`src/rtl/alu_pkg.sv`:
```
// rtl/alu_pkg.sv - ALU op codes, wide-op decode and drain FSM types shared by the result drain
package alu_pkg;

    localparam logic [4:0] OP_OR   = 5'b00001;
    localparam logic [4:0] OP_AND  = 5'b00010;
    localparam logic [4:0] OP_SHR  = 5'b00011;
    localparam logic [4:0] OP_SHRA = 5'b00100;
    localparam logic [4:0] OP_SHL  = 5'b00101;
    localparam logic [4:0] OP_ROR  = 5'b00110;
    localparam logic [4:0] OP_ROL  = 5'b00111;
    localparam logic [4:0] OP_NEG  = 5'b01000;
    localparam logic [4:0] OP_NOT  = 5'b01001;
    localparam logic [4:0] OP_ADD  = 5'b01010;
    localparam logic [4:0] OP_SUB  = 5'b01011;
    localparam logic [4:0] OP_MUL  = 5'b01100;
    localparam logic [4:0] OP_DIV  = 5'b01101;

    localparam logic BEAT_LO = 1'b0;
    localparam logic BEAT_HI = 1'b1;

    typedef enum logic [1:0] {
        ST_IDLE = 2'd0,
        ST_LO   = 2'd1,
        ST_HI   = 2'd2
    } drain_state_t;

    // Only multiply and divide produce a meaningful HI word.
    function automatic logic is_wide_op(input logic [4:0] op);
        return (op == OP_MUL) || (op == OP_DIV);
    endfunction

endpackage

```
`src/rtl/result_fifo.sv`:
```
// rtl/result_fifo.sv - DEPTH-entry synchronous FIFO with first-word head output
module result_fifo #(
    parameter int W     = 65,
    parameter int DEPTH = 2
) (
    input  logic                       clk,
    input  logic                       reset_n,
    input  logic                       push,
    input  logic [W-1:0]               push_data,
    input  logic                       pop,
    output logic [W-1:0]               head,
    output logic [$clog2(DEPTH):0]     count,
    output logic                       full
);

    localparam int AW = $clog2(DEPTH);
    localparam int CW = AW + 1;

    logic [W-1:0]  mem [DEPTH];
    logic [AW-1:0] wr_ptr;
    logic [AW-1:0] rd_ptr;
    logic          do_push;
    logic          do_pop;

    assign full    = (count == CW'(DEPTH));
    assign do_push = push && !full;
    assign do_pop  = pop && (count != '0);
    assign head    = mem[rd_ptr];

    always_ff @(posedge clk) begin
        if (do_push) begin
            mem[wr_ptr] <= push_data;
        end
    end

    // DEPTH is a power of two, so the pointers wrap by plain overflow.
    always_ff @(posedge clk or negedge reset_n) begin
        if (!reset_n) begin
            wr_ptr <= '0;
            rd_ptr <= '0;
            count  <= '0;
        end else begin
            if (do_push) begin
                wr_ptr <= wr_ptr + 1'b1;
            end
            if (do_pop) begin
                rd_ptr <= rd_ptr + 1'b1;
            end
            if (do_push && !do_pop) begin
                count <= count + 1'b1;
            end else if (do_pop && !do_push) begin
                count <= count - 1'b1;
            end
        end
    end

endmodule

```
`src/rtl/alu_result_drain.sv`:
```
// rtl/alu_result_drain.sv - buffers ALU results and drains them as LO/HI bus beats; ALU_RESULT_FLAGS_EN adds zero/neg flags
module alu_result_drain
    import alu_pkg::*;
#(
    parameter int DATA_W = 32,
    parameter int DEPTH  = 2
) (
    input  logic                clk,
    input  logic                reset_n,
    input  logic                cap_valid,
    output logic                cap_ready,
    input  logic [4:0]          cap_op,
    input  logic [2*DATA_W-1:0] cap_data,
    output logic                out_valid,
    input  logic                out_ready,
    output logic [DATA_W-1:0]   out_data,
    output logic                out_hi,
    output logic                out_last,
`ifdef ALU_RESULT_FLAGS_EN
    output logic                out_zero,
    output logic                out_neg,
`endif
    output logic                busy
);

    localparam int CNT_W = $clog2(DEPTH) + 1;
`ifdef ALU_RESULT_FLAGS_EN
    localparam int ENTRY_W = 2*DATA_W + 3;
`else
    localparam int ENTRY_W = 2*DATA_W + 1;
`endif

    drain_state_t        state_q;
    drain_state_t        state_d;
    logic [ENTRY_W-1:0]  push_entry;
    logic [ENTRY_W-1:0]  head;
    logic [CNT_W-1:0]    count;
    logic                full;
    logic                push;
    logic                pop;
    logic                cap_wide;
    logic                head_wide;
    logic [DATA_W-1:0]   head_lo;
    logic [DATA_W-1:0]   head_hi;
    logic                more_after_pop;

    assign cap_ready = !full;
    assign push      = cap_valid && cap_ready;
    assign cap_wide  = is_wide_op(cap_op);

`ifdef ALU_RESULT_FLAGS_EN
    logic cap_zero;
    logic cap_neg;

    assign cap_zero   = cap_wide ? (cap_data == '0) : (cap_data[DATA_W-1:0] == '0);
    assign cap_neg    = cap_wide ? cap_data[2*DATA_W-1] : cap_data[DATA_W-1];
    assign push_entry = {cap_zero, cap_neg, cap_wide, cap_data};
    assign out_zero   = out_valid && head[2*DATA_W+2];
    assign out_neg    = out_valid && head[2*DATA_W+1];
`else
    assign push_entry = {cap_wide, cap_data};
`endif

    assign head_wide = head[2*DATA_W];
    assign head_hi   = head[2*DATA_W-1:DATA_W];
    assign head_lo   = head[DATA_W-1:0];

    // A same-cycle capture refills the buffer, so the next LO beat follows without a gap.
    assign more_after_pop = (count > CNT_W'(1)) || push;

    assign busy = (count != '0) || (state_q != ST_IDLE);

    result_fifo #(
        .W     (ENTRY_W),
        .DEPTH (DEPTH)
    ) u_fifo (
        .clk       (clk),
        .reset_n   (reset_n),
        .push      (push),
        .push_data (push_entry),
        .pop       (pop),
        .head      (head),
        .count     (count),
        .full      (full)
    );

    always_ff @(posedge clk or negedge reset_n) begin
        if (!reset_n) begin
            state_q <= ST_IDLE;
        end else begin
            state_q <= state_d;
        end
    end

    // Beat outputs come from the held head entry, so they stay stable under backpressure.
    always_comb begin
        state_d   = state_q;
        pop       = 1'b0;
        out_valid = 1'b0;
        out_data  = '0;
        out_hi    = BEAT_LO;
        out_last  = 1'b0;
        case (state_q)
            ST_IDLE: begin
                if (count != '0) begin
                    state_d = ST_LO;
                end
            end
            ST_LO: begin
                out_valid = 1'b1;
                out_data  = head_lo;
                out_last  = !head_wide;
                if (out_ready) begin
                    if (head_wide) begin
                        state_d = ST_HI;
                    end else begin
                        pop     = 1'b1;
                        state_d = more_after_pop ? ST_LO : ST_IDLE;
                    end
                end
            end
            ST_HI: begin
                out_valid = 1'b1;
                out_data  = head_hi;
                out_hi    = BEAT_HI;
                out_last  = 1'b1;
                if (out_ready) begin
                    pop     = 1'b1;
                    state_d = more_after_pop ? ST_LO : ST_IDLE;
                end
            end
            default: begin
                state_d = ST_IDLE;
            end
        endcase
    end

endmodule
```
`config.mk`:
```
export PLATFORM = asap7
export DESIGN_NAME = alu_result_drain
export DESIGN_NICKNAME = d
export VERILOG_FILES = /design/src/rtl/alu_pkg.sv /design/src/rtl/result_fifo.sv /design/src/rtl/alu_result_drain.sv
export SDC_FILE = /design/constraint.sdc
export NUM_CORES = 1
export LEC_CHECK = 0
export ABC_AREA = 1
export CAP_MARGIN = 10
export CORE_ASPECT_RATIO = 1.2
export CORE_MARGIN = 2.5
export CORE_UTILIZATION = 55
export CORNER = WC
export DETAILED_ROUTE_END_ITERATION = 8
export DONT_BUFFER_PORTS = 1
export PLACE_DENSITY_LB_ADDON = 0.12
export SLEW_MARGIN = 15
export SYNTH_ARGS = -nofsm -noshare
export SYNTH_HDL_FRONTEND = slang
export SYNTH_SLANG_ARGS = --single-unit
```
`constraint.sdc`:
```
# times in ps, capacitances in fF
create_clock -name clk -period 410 [get_ports clk]
set_clock_uncertainty 10 [all_clocks]
set_input_delay 41 -clock clk [delete_from_list [all_inputs] [get_ports clk]]
set_output_delay 41 -clock clk [all_outputs]
set_load 0.5 [all_outputs]
```
==> out/results.txt, run 1 <==
Final layout net count = 1036
Hold Path Stages = 6
Crit path max fanout = 43
Ant. Diodes = 0
Reg2Reg Depth = 7
Tot Pwr = 1.869 mW
Final ANT Viol Nets = 0
Worst-margin pin slew = 113.7 ps
CTS buffer count = 17
Initial Utilization = 56.16%
Cell area after synthesis = 93.25 sq um
Setup crit end kind = output pin
Ys flop type = DFFHQNx1
Most common cell after layout, fill and taps aside = BUFx2
# Max-Cap Violations = 0
Post-synth cell types = 24
Final WL = 2.135 mm
RR Startpoint = u_fifo.rd_ptr$_DFFE_PN0P_
Fmax = 2136 MHz
Seq/Total Area, Yosys = 43.09%
Setup violations, final = 35
Worst path cell trace = BUFx6f, BUFx10, NAND2x1, AO32x1
Root buffer cell = BUFx4
Setup TNS = -1752 ps
Failing checks = negative setup slack
CTS tree = done
WP data required = 359 ps
PortBufs = 0
Syn avg cell area = 0.1350 sq um
Crit-path slowest cell = DFFASRHQNx1
Vias in the first global route = 6243
Total congestion overflow = 0
Final worst-path cycle share = 114.2%
Final hold vios = 0
Die width = 16.89 um
Number of synthesis warnings = 1
Setup crit start kind = register
First-pass GRT wire length = 3.098 mm
Finished Core Util = 73.24%
Flops & latches, synth = 136
DP Worst Slack = 1.572 ps
Vias after detailed routing = 7111
DR WL/cell = 1.979 um
Post-placement cell count = 758
Post-route DRC violation count = 0
Die Y = 19.26 um
Core box area = 166.0 sq um
Status = finished, violations left
Pwr Density = 15370 nW/um^2
# fillers = 721
Critical Path AT = 417 ps
Async set-reset flop share out of synthesis = 4.412%
Rel. slew slack = 64.47%
Maximum clock path buffer count = 2
Worst-Skew Late Latency = 123 ps
Placed cell areas = 93.66 sq um
Vias per std cell = 6.590
Synth Instances = 691
Critical Path Max Stage Delay = 94 ps
Worst Hold End = u_fifo.mem[0][64]$_DFFE_PP_
Most frequent cells in the layout = BUFx2 (298), NAND2x1 (232), DFFHQNx1 (130), OA21x2 (128), AOI21x1 (36)
Classification of the worst setup path = register to output pin
Layout cell share with drive strength beyond 1 = 52.72%
Worst Hold Class = primary input to register
Setup slack, reg-to-reg = 7 ps
Final critical-path required period = 468.1 ps
Number of top-level pins = 110
Area Overhead vs Synth = 30.39%
Worst IR Drop VDD = 0.005207 V
RSZ-0062 raised after global routing = yes
Initial DRC Count = 147
Die area = 325.3 sq um
Hold path start = cap_op[2]
R2R Path End = u_fifo.count[0]$_DFFE_PN0P_
Leak = 1393 nW
Final instance area = 121.6 sq um
Sink Count = 136
CP top delay family = buffers and inverters
Detailed Place HPWL = 1.308 mm
Routability cong. = 0.5388
Row cnt = 52
Global-route usage over all layers = 7.356%
Fin. max-slew vios = 0
Non-Filler Instances = 1079
Worst path bufs/invs = 2
Htree depth = 4
Clock Pin Slew Worst Setup and Hold Paths = 22 ps
Final WS setup = -58.06 ps
Initial DRT Pass Iterations = 4
Largest net degree at the start of global routing = 44
Hold WS = 9.589 ps
-- sequential cells by signal, summed over array words and instances, names as in the netlist --
register and count:
u_fifo.count 2, u_fifo.wr_ptr 1, u_fifo.rd_ptr 1, u_fifo.mem 130, state_q 2
-- power breakdown --
group | switching (mW) | internal [mW] | total [mW] | leakage, nW
logic | 0.394 | 0.445 | 0.840 | 849
clock network | 0.122 | 0.192 | 0.314 | 107
registers | 0.125 | 0.590 | 0.716 | 437
-- worst min-delay path: stages --
cell     delay [ps]
NAND2x1           9
OR3x1            20
BUFx2            24
BUFx2            28
OAI21x1          14
BUFx2            27
-- synthesized netlist by cell type (2+ instances only) --
| cell type | instances | area, sq um |
|---|---|---|
| NAND2x1 | 235 | 20.56 |
| DFFHQNx1 | 130 | 37.91 |
| OA21x2 | 128 | 13.06 |
| BUFx2 | 55 | 4.010 |
| AOI21x1 | 36 | 4.199 |
| AO32x1 | 34 | 3.966 |
| BUFx3 | 18 | 1.575 |
| INVx1 | 7 | 0.3062 |
| DFFASRHQNx1 | 6 | 2.274 |
| XOR2x2 | 6 | 0.9623 |
| BUFx12f | 5 | 1.312 |
| BUFx4f | 5 | 0.5832 |
| OAI21x1 | 5 | 0.5832 |
| NOR2x1 | 4 | 0.3499 |
| AND2x2 | 3 | 0.2624 |
| INVx2 | 3 | 0.1750 |
| AO21x1 | 2 | 0.1750 |
| NAND2x2 | 2 | 0.2916 |
| OR2x2 | 2 | 0.1750 |
-- cell type report --
type / instances / area, sq um / area share (%)
Timing Repair inverter: 1 / 0.05832 / 0.04796
Inverter: 10 / 0.5832 / 0.4796
Clock buffer: 22 / 4.593 / 3.777
Sequential cell: 136 / 40.18 / 33.05
Tie cell: 6 / 0.2624 / 0.2158
Clock inverter: 9 / 0.7290 / 0.5995
Tap cell: 104 / 3.033 / 2.494
Multi-Input combinational cell: 461 / 45.45 / 37.37
Timing Repair Buffer: 330 / 26.71 / 21.97
-- worst max path at each step --
stage,from,end,slack (ps),cells after the start
after detailed placement,u_fifo.count[1]$_DFFE_PN0P_,u_fifo.mem[1][57]$_DFFE_PP_,2,7
after CTS,state_q[0]$_DFFE_PN0P_,out_data[14],-56,6
after floorplan,state_q[0]$_DFFE_PN0P_,out_data[14],-3,7
after global placement,u_fifo.count[1]$_DFFE_PN0P_,u_fifo.mem[1][7]$_DFFE_PP_,7,7
final,u_fifo.rd_ptr$_DFFE_PN0P_,out_data[12],-58,4
after global routing,state_q[0]$_DFFE_PN0P_,out_data[25],-75,6
-- what timing repair did --
item	4_1_cts	5_1_grt
pin swaps	3	6
cloned	2	0
gates resized for setup	24	17
setup buffers	9	3
endpoints found under the setup margin	34	116
hold buffers	162	114
hold endpoints to repair	140	133
-- per-layer routing --
layer	share of wire, %	track usage, %	wire, um	up-vias
M4	9.8	3.714	210	81
M7	0	0	0	-
M1	-	-	-	2803
M3	51	14.70	1092	390
M2	35	14.80	743	3837
M5	4.1	2.750	88	0
M6	0	0	0	0
-- cells by family after synthesis --
kind of cell	count (synthesis)	share of synthesized area, %
buffers and inverters	93	8.537
AND/OR/NAND/NOR	250	23.72
flip-flops	136	43.09
other	1	0.04690
AO/OA/AOI/OAI	205	23.58
XOR/XNOR	6	1.032
No activity file was read; power rests on OpenSTA's default activity.
==> run 2, diff against run 1 <==
- SYNTH_HIERARCHICAL: not set -> 1
- SYNTH_MINIMUM_KEEP_SIZE: not set -> 0
==> run 2 against run 1 <==
The run still ends with negative setup slack unresolved. Sequential power decreased by 5.3%. Cell count increased by 25%. Fmax decreased by 3.6%. First-iteration DRC count decreased by 17%. Synthesized cell count increased by 26%. Sequential cell count unchanged. Critical endpoint is now out_data[13]. Largest power group unchanged. Highest routed layer is now M7.
==> out/results.txt, run 2 <==
Final hold vios = 0
Clock Pin Slew Worst Setup and Hold Paths = 22 ps
Commonest cells in the netlist = OAI21x1 (263), INVx1 (200), DFFHQNx1 (130), NOR2x1 (69), AO21x1 (67)
RSZ-0062 raised after global routing = yes
Fin. max-slew vios = 0
Initial DRT Pass Iterations = 4
Setup crit end kind = output pin
Setup TNS = -5336 ps
Flops & latches, synth = 136
Worst-margin pin slew = 228.2 ps
Layout cell share with drive strength beyond 1 = 41.15%
Main combinational cell family by area after synthesis = compound AO/OA/AOI/OAI gates
Crit path max fanout = 5
Ant. Diodes = 0
Rel. slew slack = 28.70%
CTS tree = done
Syn avg cell area = 0.1218 sq um
Tot Pwr = 2.372 mW
Classification of the worst setup path = register to output pin
Total congestion overflow = 0
PortBufs = 0
Post-synthesis compound-gate area fraction = 39.45%
Max reg flops = 130
Initial Utilization = 56.65%
Vias after detailed routing = 9162
Area leader, netlist = DFFHQNx1
Worst-Skew Late Latency = 123 ps
Area Overhead vs Synth = 44.04%
Hold WS = 6.676 ps
Initial DRC Count = 122
Final WL = 3.241 mm
Setup violations, final = 168
Most frequent cells in the layout = BUFx2 (291), OAI21x1 (263), INVx1 (197), DFFHQNx1 (130), AO21x1 (67)
Top-area cell type share of the netlist area = 35.81%
Pwr Density = 15560 nW/um^2
Number of synthesis warnings = 33
Critical Path AT = 434 ps
Largest net degree at the start of global routing = 37
Synthesized-area fraction occupied by adder cells = 0.1240%
Fmax = 2060 MHz
Maximum clock path buffer count = 2
Final layout net count = 1297
Final critical-path required period = 485.4 ps
Final WS setup = -75.36 ps
Die width = 17.66 um
Number of top-level pins = 110
Global-route usage over all layers = 9.051%
Leak = 1913 nW
Count leader, synth = OAI21x1
First-pass GRT wire length = 4.091 mm
Setup crit start kind = register
Seq/Total Area, Yosys = 37.96%
Most common cell after layout, fill and taps aside = BUFx2
Die Y = 20.20 um
Ys flop type = DFFHQNx1
Top Registers = u_fifo/mem x130, state_q x2, u_fifo/count x2
Top reg by flops = u_fifo/mem
Failing checks = negative setup slack
Detailed Place HPWL = 1.793 mm
Cell area after synthesis = 105.9 sq um
Xor and xnor area share after synthesis = 0.4683%
Routability cong. = 0.5513
Clock power share = 14.3%
DR WL/cell = 2.406 um
Vias per std cell = 6.802
Final ANT Viol Nets = 0
Post-synth cell types = 31
Share of synthesized cell area in and, or, nand and nor gates = 7.438%
# Max-Cap Violations = 0
Core box area = 186.8 sq um
Sw Ratio = 39.04%
Vias in the first global route = 7962
Status = finished, violations left
Worst Hold Class = primary input to register
Worst IR Drop VDD = 0.005602 V
Combinational share of power = 57.1%
Sink Count = 136
Row cnt = 55
Root buffer cell = BUFx4
Part of the power in registers = 28.6%
Int Pwr = 1.444 mW
Htree depth = 4
Post-route DRC violation count = 0
Async set-reset flop share out of synthesis = 4.412%
Psw = 0.9258 mW
Final worst-path cycle share = 118.4%
Synth Instances = 869
DP Worst Slack = 7.173 ps
Die area = 356.8 sq um
WP data required = 359 ps
# fillers = 735
Final instance area = 152.5 sq um
Synth area leaders = DFFHQNx1 (36%), OAI21x1 (29%), INVx1 (8.3%), NOR2x1 (5.7%), AO21x1 (5.5%)
Placed cell areas = 107.8 sq um
CTS buffer count = 17
## run 2: logic make-up (layout without fill, tap and decap cells)
group           after synthesis  after routing
compound gates              367            367
buf+inv                     273            637
flops                       136            136
simple gates                 87             87
xor+xnor                      3              3
other cells                   2              6
fa+ha+maj                     1              1
## run 2: worst max-delay path, cell delays in order (launching register included)
cell         delay [ps]
DFFASRHQNx1          91
BUFx6f               41
BUFx12f              33
BUFx12f              30
NOR2x2               15
AO21x1               47
AO22x2               48
## run 2: layout make-up
class | instances | area (sq um) | area share (%)
Clock buffer | 30 | 5.599 | 3.672
Clock inverter | 2 | 0.1458 | 0.09563
Inverter | 206 | 9.360 | 6.139
Multi-Input combinational cell | 458 | 51.86 | 34.02
Sequential cell | 136 | 40.18 | 26.36
Tap cell | 110 | 3.208 | 2.104
Tie cell | 6 | 0.2624 | 0.1721
Timing Repair Buffer | 399 | 41.84 | 27.45
## run 2: power by group through the flow
stage	registers, mW	clock network [mW]	logic (mW)
after detailed placement	0.678	0	0.948
final	0.678	0.339	1.35
after global routing	0.684	0.350	1.40
after global placement	0.675	0	0.928
after CTS	0.671	0.339	1.10
after floorplan	0.667	0	0.855
## run 2: routing by layer
layer	GRT usage (%)	vias up	wire (um)
M5	2.380	2	108
M2	18.88	4999	1105
M4	3.223	85	323
M7	0	-	7
M6	0	2	0
M1	-	3452	-
M3	19.23	622	1696
## run 2: worst paths after layout
path,endpoint,cells after the start,startpoint,slack [ps]
worst max-delay path,out_data[13],6,u_fifo/rd_ptr$_DFFE_PN0P_,-75
worst min-delay path,u_fifo/count[1]$_DFFE_PN0P_,6,out_ready,7
worst max register to register,u_fifo/rd_ptr$_DFFE_PN0P_,10,u_fifo/rd_ptr$_DFFE_PN0P_,-47
worst min register to register,u_fifo/mem[0][29]$_DFFE_PP_,3,u_fifo/mem[0][29]$_DFFE_PP_,80
max in group asynchronous,u_fifo/wr_ptr$_DFFE_PN0P_,6,reset_n,343
min in group asynchronous,state_q[0]$_DFFE_PN0P_,6,reset_n,18
## run 2: what timing repair did
item	4_1_cts	5_1_grt
gates cloned	14	30
setup endpoints to repair	36	162
hold endpoints to repair	141	41
hold buffers	204	69
resized for setup	74	156
setup buffers	9	32
pin swaps	17	19
## run 2: through the flow
step           util (%)  instances
4_1_cts           71.71       1218
3_3_place_gp      57.71        959
2_1_floorplan         -        873
5_1_grt           81.60       1347
6_report          81.60       1347
3_5_place_dp      57.71        959
==> run 3, diff against run 2 <==
- CTS_BUF_LIST: not set -> BUFx8_ASAP7_75t_R
- REMOVE_ABC_BUFFERS: not set -> 1
==> run 3 against run 2 <==
The flow still finishes with violations (negative setup slack). Via count is 13% lower. Sequential cell count unchanged. Sequential power is 2% lower. Combinational power down 19%. Worst setup slack improved by 52 ps. Cell count fell by 9.7%.
==> out/results.txt, run 3 (same netlist as run 2, synthesis figures left out) <==
Clock Pin Slew Worst Setup and Hold Paths = 23 ps
Global-route usage over all layers = 7.847%
DR WL/cell = 2.023 um
Pwr Density = 15000 nW/um^2
CTS buffer count = 17
Finished Core Util = 71.81%
Reg2Reg Depth = 10
Initial DRC Count = 141
Initial Utilization = 56.65%
Final WL = 2.462 mm
Status = finished, violations left
Worst-Skew Late Latency = 89 ps
Die area = 356.8 sq um
Top Registers = u_fifo/mem x130, state_q x2, u_fifo/count x2
Rel. slew slack = 31.59%
Htree depth = 4
Largest net degree at the start of global routing = 34
Core box area = 186.8 sq um
Vias per std cell = 6.580
Setup violations, final = 82
Failing checks = negative setup slack
Crit path to = out_data[6]
Routability cong. = 0.5363
Final ANT Viol Nets = 0
Most common cell after layout, fill and taps aside = OAI21x1
Combinational share of power = 54.2%
Int Pwr = 1.202 mW
Psw = 0.8086 mW
WP data required = 359 ps
Setup crit start kind = register
# Max-Cap Violations = 0
Final hold vios = 0
Part of the power in registers = 33.1%
Worst Hold Class = primary input to register
PortBufs = 0
First-pass GRT wire length = 3.651 mm
Fmax = 2310 MHz
Post-route DRC violation count = 0
Layout cell share with drive strength beyond 1 = 32.34%
Setup slack, reg-to-reg = -8 ps
Hold WS = 3.910 ps
Worst IR Drop VDD = 0.005406 V
Final layout net count = 1167
Die Y = 20.20 um
Sink Count = 136
Classification of the worst setup path = register to output pin
Post-placement cell count = 955
Detailed Place HPWL = 1.544 mm
Ant. Diodes = 0
Initial DRT Pass Iterations = 5
Critical Path AT = 382 ps
RR Startpoint = u_fifo/count[0]$_DFFE_PN0P_
Final worst-path cycle share = 105.6%
Row cnt = 55
Vias in the first global route = 7613
Most frequent cells in the layout = OAI21x1 (263), BUFx2 (213), INVx1 (197), DFFHQNx1 (130), AO21x1 (67)
Total congestion overflow = 0
Number of top-level pins = 110
Final critical-path required period = 432.9 ps
R2R Path End = u_fifo/mem[1][45]$_DFFE_PP_
Fin. max-slew vios = 0
Crit. Startpoint = u_fifo/rd_ptr$_DFFE_PN0P_
Clock power share = 12.7%
Max reg flops = 130
Root buffer cell = BUFx8
CTS tree = done
Non-Filler Instances = 1217
Final WS setup = -22.88 ps
Setup crit end kind = output pin
Worst-margin pin slew = 218.9 ps
Area Overhead vs Synth = 26.75%
Sw Ratio = 40.18%
Crit path max fanout = 17
Maximum clock path buffer count = 2
Vias after detailed routing = 8008
Die width = 17.66 um
Top reg by flops = u_fifo/mem
Leak = 1560 nW
RSZ-0062 raised after global routing = yes
==> run 3: changes by cell type in the layout (fill, tap and decap cells not counted), sizes merged <==
cell	delta
BUF	-140
INV	+10
==> run 3: per-stage QoR <==
stage          setup slack (ps)  total power [mW]  TNS, ps  instance area [sq um]
2_1_floorplan             -1596             1.379  -193233                  99.92
3_3_place_gp              2.271             1.581        0                  107.3
3_5_place_dp              3.413             1.604        0                  107.3
4_1_cts                  -25.96             1.902   -629.1                  127.3
5_1_grt                  -38.36             2.090    -1992                  134.2
6_report                 -22.88             2.012   -723.0                  134.2
==> run 3: repair_timing <==
item / 4_1_cts / 5_1_grt
setup endpoints to repair: 33 / 167
gates cloned: 0 / 13
hold buffers: 199 / 1
hold endpoints to repair: 139 / 1
pin swaps: 1 / 10
setup buffers: 5 / 13
gates resized for setup: 19 / 82
==> run 3: per-layer routing <==
metal	up-vias	GRT usage, %	share of wire (%)	routed length (um)
M6	0	0	0.12	3
M4	86	2.922	9.2	226
M3	430	16.57	51	1258
M7	-	0	0	0
M2	4299	16.18	36	886
M5	2	2.279	3.6	88
M1	3191	-	-	-
==> run 3: area by class of cell <==
type / instances / area [sq um]
tie cells: 6 / 0.2624
clock inverters: 12 / 0.9040
fillers: 927 / 52.68
inverters: 206 / 9.360
well taps: 110 / 3.208
multi-input cells: 458 / 50.72
repair buffers: 269 / 26.03
clock buffers: 20 / 3.499
flip-flops and latches: 136 / 40.18
==> run 3: worst min path at each step <==
stage	start	cells after the start	to
after CTS	cap_valid	3	state_q[0]$_DFFE_PN0P_
after global routing	cap_op[2]	4	u_fifo/mem[0][64]$_DFFE_PP_
after global placement	reset_n	0	state_q[0]$_DFFE_PN0P_
after floorplan	reset_n	0	state_q[0]$_DFFE_PN0P_
final	cap_op[2]	4	u_fifo/mem[0][64]$_DFFE_PP_
after detailed placement	reset_n	0	state_q[0]$_DFFE_PN0P_
==> run 3: worst max-delay path, stage by stage, from the launching register on <==
cell,delay (ps)
DFFASRHQNx1,97
BUFx6f,45
BUFx6f,45
NOR2x1,25
AO21x1,35
AO22x2,41
==> run 3: power by group through the flow <==
stage,clock network [mW],logic [mW],registers [mW]
after floorplan,0,0.670,0.709
after global placement,0,0.905,0.675
after detailed placement,0,0.925,0.679
after CTS,0.258,0.980,0.663
after global routing,0.268,1.15,0.673
final,0.256,1.09,0.666
